### src/rtl/alu_issue_ctrl_pkg.sv
// Shared constants for the ALU issue stage: R-type opcode/funct fields,
// ALU control codes and the sequencing FSM state encoding.
package alu_pkg;

   localparam logic [5:0] OPC_RTYPE  = 6'b000000;

   localparam logic [5:0] FUNCT_AND  = 6'b100100;
   localparam logic [5:0] FUNCT_OR   = 6'b100101;
   localparam logic [5:0] FUNCT_ADD  = 6'b100000;
   localparam logic [5:0] FUNCT_SUB  = 6'b100010;
   localparam logic [5:0] FUNCT_SLT  = 6'b101010;

   localparam logic [3:0] ALU_AND    = 4'b0000;
   localparam logic [3:0] ALU_OR     = 4'b0001;
   localparam logic [3:0] ALU_ADD    = 4'b0010;
   localparam logic [3:0] ALU_SUB    = 4'b0110;
   localparam logic [3:0] ALU_SLT    = 4'b0111;

   typedef enum logic [2:0] {
      ST_IDLE,
      ST_DECODE,
      ST_ERR,
      ST_ISSUE,
      ST_WAIT,
      ST_WB
   } state_e;

endpackage

### src/rtl/alu_issue_ctrl_if.sv
// Bundle of the instruction handshake, register-file read, ALU and write-back
// signals. The issue stage connects through the slave modport.
interface alu_issue_ctrl_if;

   logic        instr_valid;
   logic [31:0] instr;
   logic        instr_ready;
   logic [4:0]  rf_raddr1;
   logic [4:0]  rf_raddr2;
   logic [31:0] rf_rdata1;
   logic [31:0] rf_rdata2;
   logic        alu_valid;
   logic [3:0]  alu_control;
   logic [31:0] alu_in1;
   logic [31:0] alu_in2;
   logic [31:0] alu_result;
   logic        alu_zero;
   logic        wb_en;
   logic [4:0]  wb_addr;
   logic [31:0] wb_data;
   logic        wb_zero;
   logic        illegal;
   logic [31:0] retired_cnt;

   modport slave (
      input  instr_valid, instr, rf_rdata1, rf_rdata2, alu_result, alu_zero,
      output instr_ready, rf_raddr1, rf_raddr2, alu_valid, alu_control,
             alu_in1, alu_in2, wb_en, wb_addr, wb_data, wb_zero, illegal,
             retired_cnt
   );

   modport master (
      output instr_valid, instr, rf_rdata1, rf_rdata2, alu_result, alu_zero,
      input  instr_ready, rf_raddr1, rf_raddr2, alu_valid, alu_control,
             alu_in1, alu_in2, wb_en, wb_addr, wb_data, wb_zero, illegal,
             retired_cnt
   );

endinterface

### src/rtl/alu_issue_ctrl_decode.sv
// Combinational R-type decoder: opcode + funct -> 4-bit ALU control and an
// illegal flag. Kept separate so other decode paths can reuse it.
module alu_ctrl_decode
   import alu_pkg::*;
(
   input  logic [5:0] opcode_i,
   input  logic [5:0] funct_i,
   output logic [3:0] control_o,
   output logic       illegal_o
);

   always_comb begin
      control_o = ALU_AND;
      illegal_o = 1'b1;
      if (opcode_i == OPC_RTYPE) begin
         illegal_o = 1'b0;
         case (funct_i)
            FUNCT_AND: control_o = ALU_AND;
            FUNCT_OR:  control_o = ALU_OR;
            FUNCT_ADD: control_o = ALU_ADD;
            FUNCT_SUB: control_o = ALU_SUB;
            FUNCT_SLT: control_o = ALU_SLT;
            default:   illegal_o = 1'b1;
         endcase
      end
   end

endmodule

### src/rtl/alu_issue_ctrl.sv
// Issue/sequencing stage in front of the ALU: accepts an instruction, reads
// operands, issues to the ALU, waits ALU_LAT cycles and writes the result back.
module alu_issue_ctrl
   import alu_pkg::*;
#(
   parameter int unsigned ALU_LAT = 1
)(
   input  logic           clk,
   input  logic           rst,
   alu_issue_ctrl_if.slave bus
);

   localparam logic [3:0] WAIT_LOAD = 4'(ALU_LAT - 1);

   state_e      state_q, state_d;
   logic [31:0] instr_q;
   logic [31:0] op_a_q;
   logic [31:0] op_b_q;
   logic [3:0]  ctrl_q;
   logic [3:0]  wait_q;
   logic [4:0]  wb_addr_q;
   logic [31:0] wb_data_q;
   logic        wb_zero_q;
   logic [31:0] retired_q;

   logic [3:0]  dec_control;
   logic        dec_illegal;
   logic        shamt_unused;

   assign shamt_unused = ^instr_q[10:6];

   alu_ctrl_decode u_decode (
      .opcode_i  (instr_q[31:26]),
      .funct_i   (instr_q[5:0]),
      .control_o (dec_control),
      .illegal_o (dec_illegal)
   );

   always_comb begin
      state_d = state_q;
      case (state_q)
         ST_IDLE:   if (bus.instr_valid) state_d = ST_DECODE;
         ST_DECODE: state_d = dec_illegal ? ST_ERR : ST_ISSUE;
         ST_ERR:    state_d = ST_IDLE;
         ST_ISSUE:  state_d = ST_WAIT;
         ST_WAIT:   if (wait_q == 4'd0) state_d = ST_WB;
         ST_WB:     state_d = ST_IDLE;
         default:   state_d = ST_IDLE;
      endcase
   end

   always_ff @(posedge clk) begin
      if (rst) begin
         state_q   <= ST_IDLE;
         instr_q   <= '0;
         op_a_q    <= '0;
         op_b_q    <= '0;
         ctrl_q    <= '0;
         wait_q    <= '0;
         wb_addr_q <= '0;
         wb_data_q <= '0;
         wb_zero_q <= 1'b0;
         retired_q <= '0;
      end else begin
         state_q <= state_d;
         case (state_q)
            ST_IDLE: begin
               if (bus.instr_valid) instr_q <= bus.instr;
            end
            ST_DECODE: begin
               // Illegal instructions leave the ALU-facing operands untouched.
               if (!dec_illegal) begin
                  op_a_q <= bus.rf_rdata1;
                  op_b_q <= bus.rf_rdata2;
                  ctrl_q <= dec_control;
               end
            end
            ST_ISSUE: begin
               wait_q <= WAIT_LOAD;
            end
            ST_WAIT: begin
               if (wait_q == 4'd0) begin
                  wb_addr_q <= instr_q[15:11];
                  wb_data_q <= (instr_q[15:11] == 5'd0) ? 32'd0 : bus.alu_result;
                  wb_zero_q <= bus.alu_zero;
               end else begin
                  wait_q <= wait_q - 4'd1;
               end
            end
            ST_WB: begin
               retired_q <= retired_q + 32'd1;
            end
            default: ;
         endcase
      end
   end

   assign bus.instr_ready = (state_q == ST_IDLE);
   assign bus.alu_valid   = (state_q == ST_ISSUE);
   assign bus.wb_en       = (state_q == ST_WB);
   assign bus.illegal     = (state_q == ST_ERR);
   assign bus.rf_raddr1   = instr_q[25:21];
   assign bus.rf_raddr2   = instr_q[20:16];
   assign bus.alu_control = ctrl_q;
   assign bus.alu_in1     = op_a_q;
   assign bus.alu_in2     = op_b_q;
   assign bus.wb_addr     = wb_addr_q;
   assign bus.wb_data     = wb_data_q;
   assign bus.wb_zero     = wb_zero_q;
   assign bus.retired_cnt = retired_q;

endmodule

### src/flat_wrapper.sv
// flat-port wrapper written by rule: the top's interface ports become plain ports
module alu_issue_ctrl_flat import alu_pkg::*;
#(
   parameter int unsigned ALU_LAT = 1
)
  (clk, rst, bus_instr_valid, bus_instr, bus_rf_rdata1, bus_rf_rdata2, bus_alu_result, bus_alu_zero, bus_instr_ready, bus_rf_raddr1, bus_rf_raddr2, bus_alu_valid, bus_alu_control, bus_alu_in1, bus_alu_in2, bus_wb_en, bus_wb_addr, bus_wb_data, bus_wb_zero, bus_illegal, bus_retired_cnt);
  alu_issue_ctrl_if bus_i ();
  input  logic clk;
  input  logic rst;
  input wire logic [$bits(bus_i.instr_valid)-1:0] bus_instr_valid;
  input wire logic [$bits(bus_i.instr)-1:0] bus_instr;
  input wire logic [$bits(bus_i.rf_rdata1)-1:0] bus_rf_rdata1;
  input wire logic [$bits(bus_i.rf_rdata2)-1:0] bus_rf_rdata2;
  input wire logic [$bits(bus_i.alu_result)-1:0] bus_alu_result;
  input wire logic [$bits(bus_i.alu_zero)-1:0] bus_alu_zero;
  output wire logic [$bits(bus_i.instr_ready)-1:0] bus_instr_ready;
  output wire logic [$bits(bus_i.rf_raddr1)-1:0] bus_rf_raddr1;
  output wire logic [$bits(bus_i.rf_raddr2)-1:0] bus_rf_raddr2;
  output wire logic [$bits(bus_i.alu_valid)-1:0] bus_alu_valid;
  output wire logic [$bits(bus_i.alu_control)-1:0] bus_alu_control;
  output wire logic [$bits(bus_i.alu_in1)-1:0] bus_alu_in1;
  output wire logic [$bits(bus_i.alu_in2)-1:0] bus_alu_in2;
  output wire logic [$bits(bus_i.wb_en)-1:0] bus_wb_en;
  output wire logic [$bits(bus_i.wb_addr)-1:0] bus_wb_addr;
  output wire logic [$bits(bus_i.wb_data)-1:0] bus_wb_data;
  output wire logic [$bits(bus_i.wb_zero)-1:0] bus_wb_zero;
  output wire logic [$bits(bus_i.illegal)-1:0] bus_illegal;
  output wire logic [$bits(bus_i.retired_cnt)-1:0] bus_retired_cnt;
  assign bus_i.instr_valid = bus_instr_valid;
  assign bus_i.instr = bus_instr;
  assign bus_i.rf_rdata1 = bus_rf_rdata1;
  assign bus_i.rf_rdata2 = bus_rf_rdata2;
  assign bus_i.alu_result = bus_alu_result;
  assign bus_i.alu_zero = bus_alu_zero;
  assign bus_instr_ready = bus_i.instr_ready;
  assign bus_rf_raddr1 = bus_i.rf_raddr1;
  assign bus_rf_raddr2 = bus_i.rf_raddr2;
  assign bus_alu_valid = bus_i.alu_valid;
  assign bus_alu_control = bus_i.alu_control;
  assign bus_alu_in1 = bus_i.alu_in1;
  assign bus_alu_in2 = bus_i.alu_in2;
  assign bus_wb_en = bus_i.wb_en;
  assign bus_wb_addr = bus_i.wb_addr;
  assign bus_wb_data = bus_i.wb_data;
  assign bus_wb_zero = bus_i.wb_zero;
  assign bus_illegal = bus_i.illegal;
  assign bus_retired_cnt = bus_i.retired_cnt;
  alu_issue_ctrl #(.ALU_LAT(ALU_LAT)) u_core (.clk(clk), .rst(rst), .bus(bus_i));
endmodule
### config.mk
export PLATFORM = asap7
export DESIGN_NAME = alu_issue_ctrl_flat
export DESIGN_NICKNAME = d
export VERILOG_FILES = /design/src/rtl/alu_issue_ctrl_pkg.sv /design/src/rtl/alu_issue_ctrl_if.sv /design/src/rtl/alu_issue_ctrl_decode.sv /design/src/rtl/alu_issue_ctrl.sv /design/src/flat_wrapper.sv
export SDC_FILE = /design/constraint.sdc
export NUM_CORES = 1
export LEC_CHECK = 0
export BUFFER_PORTS_ARGS = -buffer_cell BUFx2_ASAP7_75t_R
export CORE_UTILIZATION = 34
export CORNER = TC
export CTS_CLUSTER_DIAMETER = 5
export DETAILED_ROUTE_END_ITERATION = 10
export GPL_TIMING_DRIVEN = 0
export PLACE_DENSITY = 0.6
export SETUP_SLACK_MARGIN = 5.0
export SLEW_MARGIN = 10
export SYNTH_ARGS = -nofsm -noshare
export SYNTH_HDL_FRONTEND = slang
export SYNTH_SLANG_ARGS = --single-unit
### constraint.sdc
# times in ps, capacitances in fF
create_clock -name clk -period 340 [get_ports clk]
set_input_delay 17 -clock clk [delete_from_list [all_inputs] [get_ports clk]]
set_output_delay 17 -clock clk [all_outputs]
set_load 2 [all_outputs]
### Word level (Yosys, flattened, before mapping)

Index checks and enable logic that the tools add are counted.

* input bits: 132
* word-level logic and storage cells: 48
* bits in registers: 177
* output and inout bits: 152

* add/subtract/negate cells: 2
* reductions and logical operators: 11
* eq/ne operators: 13
* mux-type cells: 11
* bitwise gates (word level): 1

Operators with widths (count)
* $add A32 B1 Y32 const B: 1
* $mux W32: 1
* $eq A6 B6 Y1 const B: 5
* $pmux W3 S4: 2
* $reduce_and A2 Y1: 5
* $mux W3: 3
* $pmux W4 S2: 1
* $eq A3 B2 Y1 const B: 2
* $eq A3 B3 Y1 const B: 2
* $logic_not A6 Y1: 1
* $logic_not A5 Y1: 1
* $reduce_or A5 Y1: 1
* $logic_not A4 Y1: 1
* $mux W4: 1
* $ne A2 B2 Y1 const B: 2
* $sub A4 B1 Y4 const B: 1
* $eq A3 B1 Y1 const B: 1
* $logic_not A3 Y1: 1
* $mux W1: 3
* $ne A2 B1 Y1 const B: 1
* $reduce_bool A2 Y1: 1
* $not A1 Y1: 1

### Longest topological paths before layout

* depth in word-level cells: 6
* mapped depth: 8
* depth with buffers taken out: 5

### Hierarchy

Synthesis repeated with hierarchy kept, for this count alone.

* cells, all modules: 882
* area, all modules: 110.006 um2

By module, submodules not included
* alu_issue_ctrl: area an instance 108.169 um2, seq. area each 50.155 um2, instances 1, cells each 863
* alu_ctrl_decode: area an instance 1.837 um2, seq. area each 0.000 um2, instances 1, cells each 19

### Worst setup path after synthesis

Ideal clock, no wire load.

* path kind: reg2reg
* start: register u_core.state_q[0]
* end: register u_core.retired_q[30], in the netlist u_core.bus.retired_cnt[30]
* cell stages (with the launch flop): 8
* setup time: 14.8 ps
* slack: 46.2 ps
* required time: 325.2 ps
* data arrival time: 278.9 ps
* clock period less this slack: 293.8 ps
* path buffers: 2
* cells stage by stage: DFFHQNx1 -> BUFx6f -> OR4x1 -> OR5x1 -> BUFx6f -> OR4x1 -> XNOR2x1 -> AND2x4

* cells in the longest elaborated chain, start to end: 1

Ends and longest elaborated chain
* start: declaration: line alu_issue_ctrl.sv:15 `state_e state_q, state_d;`
* start signal: assignment: line alu_issue_ctrl.sv:65 `state_q <= state_d;`
* $eq A3 B3 Y1: line alu_issue_ctrl.sv:66 `case (state_q)`
* end signal: assignment: line alu_issue_ctrl.sv:91 `retired_q <= retired_q + 32'd1;`
* end: declaration: line alu_issue_ctrl.sv:24 `logic [31:0] retired_q;`

Every way passes these cells.
A chain may end at the register's enable or synchronous reset.

### Final worst setup path

* start: register u_core.state_q[0]
* end: register u_core.retired_q[26], in the netlist u_core.bus.retired_cnt[26]

Same word-level chain as after synthesis.

==> out/qor.yml <==
run_status:
  status: "finished clean"
die:
  die_y_um: 19.8
  boundaryPins: 284
  die_area_sq_um: 392
  die_width_um: 19.8
  core-area_sq_um: 312
  row_count: 65
  start_util_pct: 34.6
power:
  leakage_nw: 174
  powerDensity_mw_per_mm2: 8660
  ir_drop_v: 0.00361
routing:
  wire_per_inst_um: 1.80
  drcViolationCount: 0
  wl_m4_um: 253
  wirelength_m2_mm: 1.11
  viasPerCell: 5.97
  route.m3.wl_mm: 1.38
  via_count: 9724
  wirelength_mm: 2.93
  drt_iter0_markers: 165
  first_pass_iters: 4
  ant_nets: 0
timing:
  hold_viol_final: 0
  fin_skew_ps: 6.25
  fmax_mhz: 3140
  final_max_slew_viol_count: 0
  rsz0062_at_grt: "no"
  final.setup.tns_ps: 0
  tightest_slew_ps: 85.5
  slew_headroom_pct: 73.3
  finalCritPeriodShare_pct: 93.5
  setup_viol: 0
  fin_crit_ps: 318
critical_path:
  rr_endpoint: "u_core.bus.retired_cnt[26]$_SDFFE_PP0P_"
  cp-startpoint: "u_core.state_q[0]$_SDFFE_PP0P_"
  cp_slowest_stage_delay_ps: 70
  worst-setup-path-type: "reg2reg"
  endpoint_kind: "register"
  r2r-start: "u_core.state_q[0]$_SDFFE_PP0P_"
  path_cells: "BUFx6f > OR4x1 > OR5x1 > BUFx6f > OR4x1 > XNOR2x1 > AND2x4"
  crit_slowest_cell: "OR5x1"
  cp-start-kind: "register"
  r2r_cells: 7
  critical-path-top-delay-family: "simple AND/OR/NAND/NOR gates"
  worst-path-buf-inv: 2
  path_depth: 7
  cp_max_fo: 10
  required_ps: 411
  r2r_slack_ps: 22
  worstPathArrival_ps: 389
worst_hold_path:
  whs_path_depth: 5
  min_from: "rst"
  hold_end: "u_core.bus.alu_control[1]$_SDFFE_PP0P_"
  hold_class: "in2reg"
layout:
  nets: 1618
  final_layout_size_suffix_gt1_share_pct: 64.6
  final_cell_mix: "BUFx2, DFFHQNx1, INVx1"
  antennaDiodeCount: 0
  layout_commonest_cell: "BUFx2"
  area_growth_pct: 51.0
  final_cells: 1629
  num-fill-cells: 1605
synth:
  syn_avg_cell_area_sq_um: 0.127
  synth_area_sq_um: 108
  synth_nets: 981
  ys_top_cells_by_area: "DFFHQNx1, OA211x2, INVx1"
  synth_top_area_cell: "DFFHQNx1"
  ys_seq_area_share_pct: 46.2
  synth_top_area_share_pct: 46.2
  ys_ff_latch: 171
  netlist_instances: 849
  ys_warn_count: 1
  synth.distinct_cells: 26
grt:
  grt_pass1_wl_mm: 4.36
  grt_pass1_vias: 9112
  grt_overflow_total: 0
  gr-usage-all-layers_pct: 8.70
  grt_max_degree: 17
clocking:
  cts_buffers: 17
  cts_max_level: 4
  holdBufCountCts: 258
  clk_pin_slew_worst_paths_ps: 18
  tritoncts: "built"
  clkSinkCount: 171
  cts_root_buf: "BUFx4"
  worst_skew_pair.late_latency_ps: 86
  clockBufferDepth: 2
  cts-resized-gates: 0
  cts_setup_buffers: 0
placed_design:
  io_buffer_count: 275
  dp_hpwl_mm: 2.02
  routabilityCongestion: 0.567
  dpl.cell_count: 1254
flow_run:
  max_cap_violations: 0
==> synth_stat cells <==
library cell	n
INVx1	159
XNOR2x1	8
OR2x2	67
OR5x1	11
AND3x1	46
AOI211x1	1
OR3x1	16
OAI21x1	7
DFFHQNx1	171
AND2x2	59
AND5x2	1
BUFx6f	2
AOI21x1	5
XNOR2x2	17
NAND2x1	24
AND4x1	5
AND5x1	1
OR4x1	21
AND2x4	2
BUFx3	2
OA21x2	6
AO21x1	51
TIELOx1	1
OA211x2	100
NOR2x1	4
BUFx2	62
==> worst reg2reg max path, stage delays in order (launching register included) <==
cell and delay (ps):
DFFHQNx1 53, BUFx6f 24, OR4x1 42, OR5x1 70
BUFx6f 36, OR4x1 43, XNOR2x1 16, AND2x4 21
==> power by group <==
| group | total (mW) | internal, mW | switching [mW] |
|---|---|---|---|
| clock | 0.554 | 0.300 | 0.255 |
| combinational | 0.222 | 0.130 | 0.0922 |
| sequential | 0.633 | 0.623 | 0.00979 |
| total | 1.41 | 1.05 | 0.356 |
==> area by class of cell <==
cell class | count | area (sq um) | share of cell area, %
tap | 130 | 3.79 | 2.33
tie | 1 | 0.0437 | 0.0269
clock inverter | 11 | 1.57 | 0.967
clock buffer | 21 | 4.52 | 2.78
timing repair buffer | 618 | 45.1 | 27.7
buffer | 66 | 4.99 | 3.06
inverter | 159 | 6.95 | 4.27
sequential | 171 | 49.9 | 30.6
multi-input combinational | 452 | 46.0 | 28.2
==> state kept, by name (all words and copies together) (netlist names) <==
signal,count
u_core.bus.wb_zero,1
u_core.bus.wb_data,32
u_core.state_q,3
u_core.bus.alu_in1,32
u_core.bus.alu_in2,32
u_core.bus.retired_cnt,32
u_core.bus.alu_control,3
u_core.instr_q,27
u_core.bus.wb_addr,5
u_core.wait_q,4
==> how the worst max path moves through the flow <==
stage	to
4_1_cts	u_core.bus.alu_in2[20]$_SDFFE_PP0P_
2_1_floorplan	u_core.bus.retired_cnt[30]$_SDFFE_PP0P_
5_1_grt	u_core.bus.alu_in2[24]$_SDFFE_PP0P_
6_report	u_core.bus.retired_cnt[26]$_SDFFE_PP0P_
3_5_place_dp	u_core.bus.alu_in2[20]$_SDFFE_PP0P_
3_3_place_gp	u_core.bus.alu_in2[21]$_SDFFE_PP0P_
==> cells by family after synthesis <==
kind of cell / Yosys count / synth area share [%]
compound gates: 170 / 17.0
simple gates: 257 / 21.8
other cells: 1 / 0.0406
flops: 171 / 46.2
xor+xnor: 25 / 3.83
buf+inv: 225 / 11.1
==> per-stage QoR <==
stage	hold WS [ps]	cell area (sq um)	total power [mW]	worst slack [ps]	util, %
floorplan	36.4	108	0.760	46.2	-
CTS	-39.6	157	1.40	23.6	50.2
detailed placement	49.0	132	0.811	22.4	42.2
global placement	50.4	132	0.811	23.3	42.2
global route	6.28	163	1.44	12.5	52.2
finish	8.42	163	1.41	22.0	52.2
==> per-layer routing <==
| metal | vias to the layer above | global-route usage (%) | part of all wire [%] |
|---|---|---|---|
| M7 | - | 0 | 0 |
| M6 | 0 | 0 | 0 |
| M5 | 0 | 3.41 | 5.9 |
| M4 | 183 | 2.80 | 8.6 |
| M3 | 499 | 17.4 | 47 |
| M2 | 5024 | 18.9 | 38 |
| M1 | 4018 | - | - |
No activity file was read; power rests on OpenSTA's default activity.
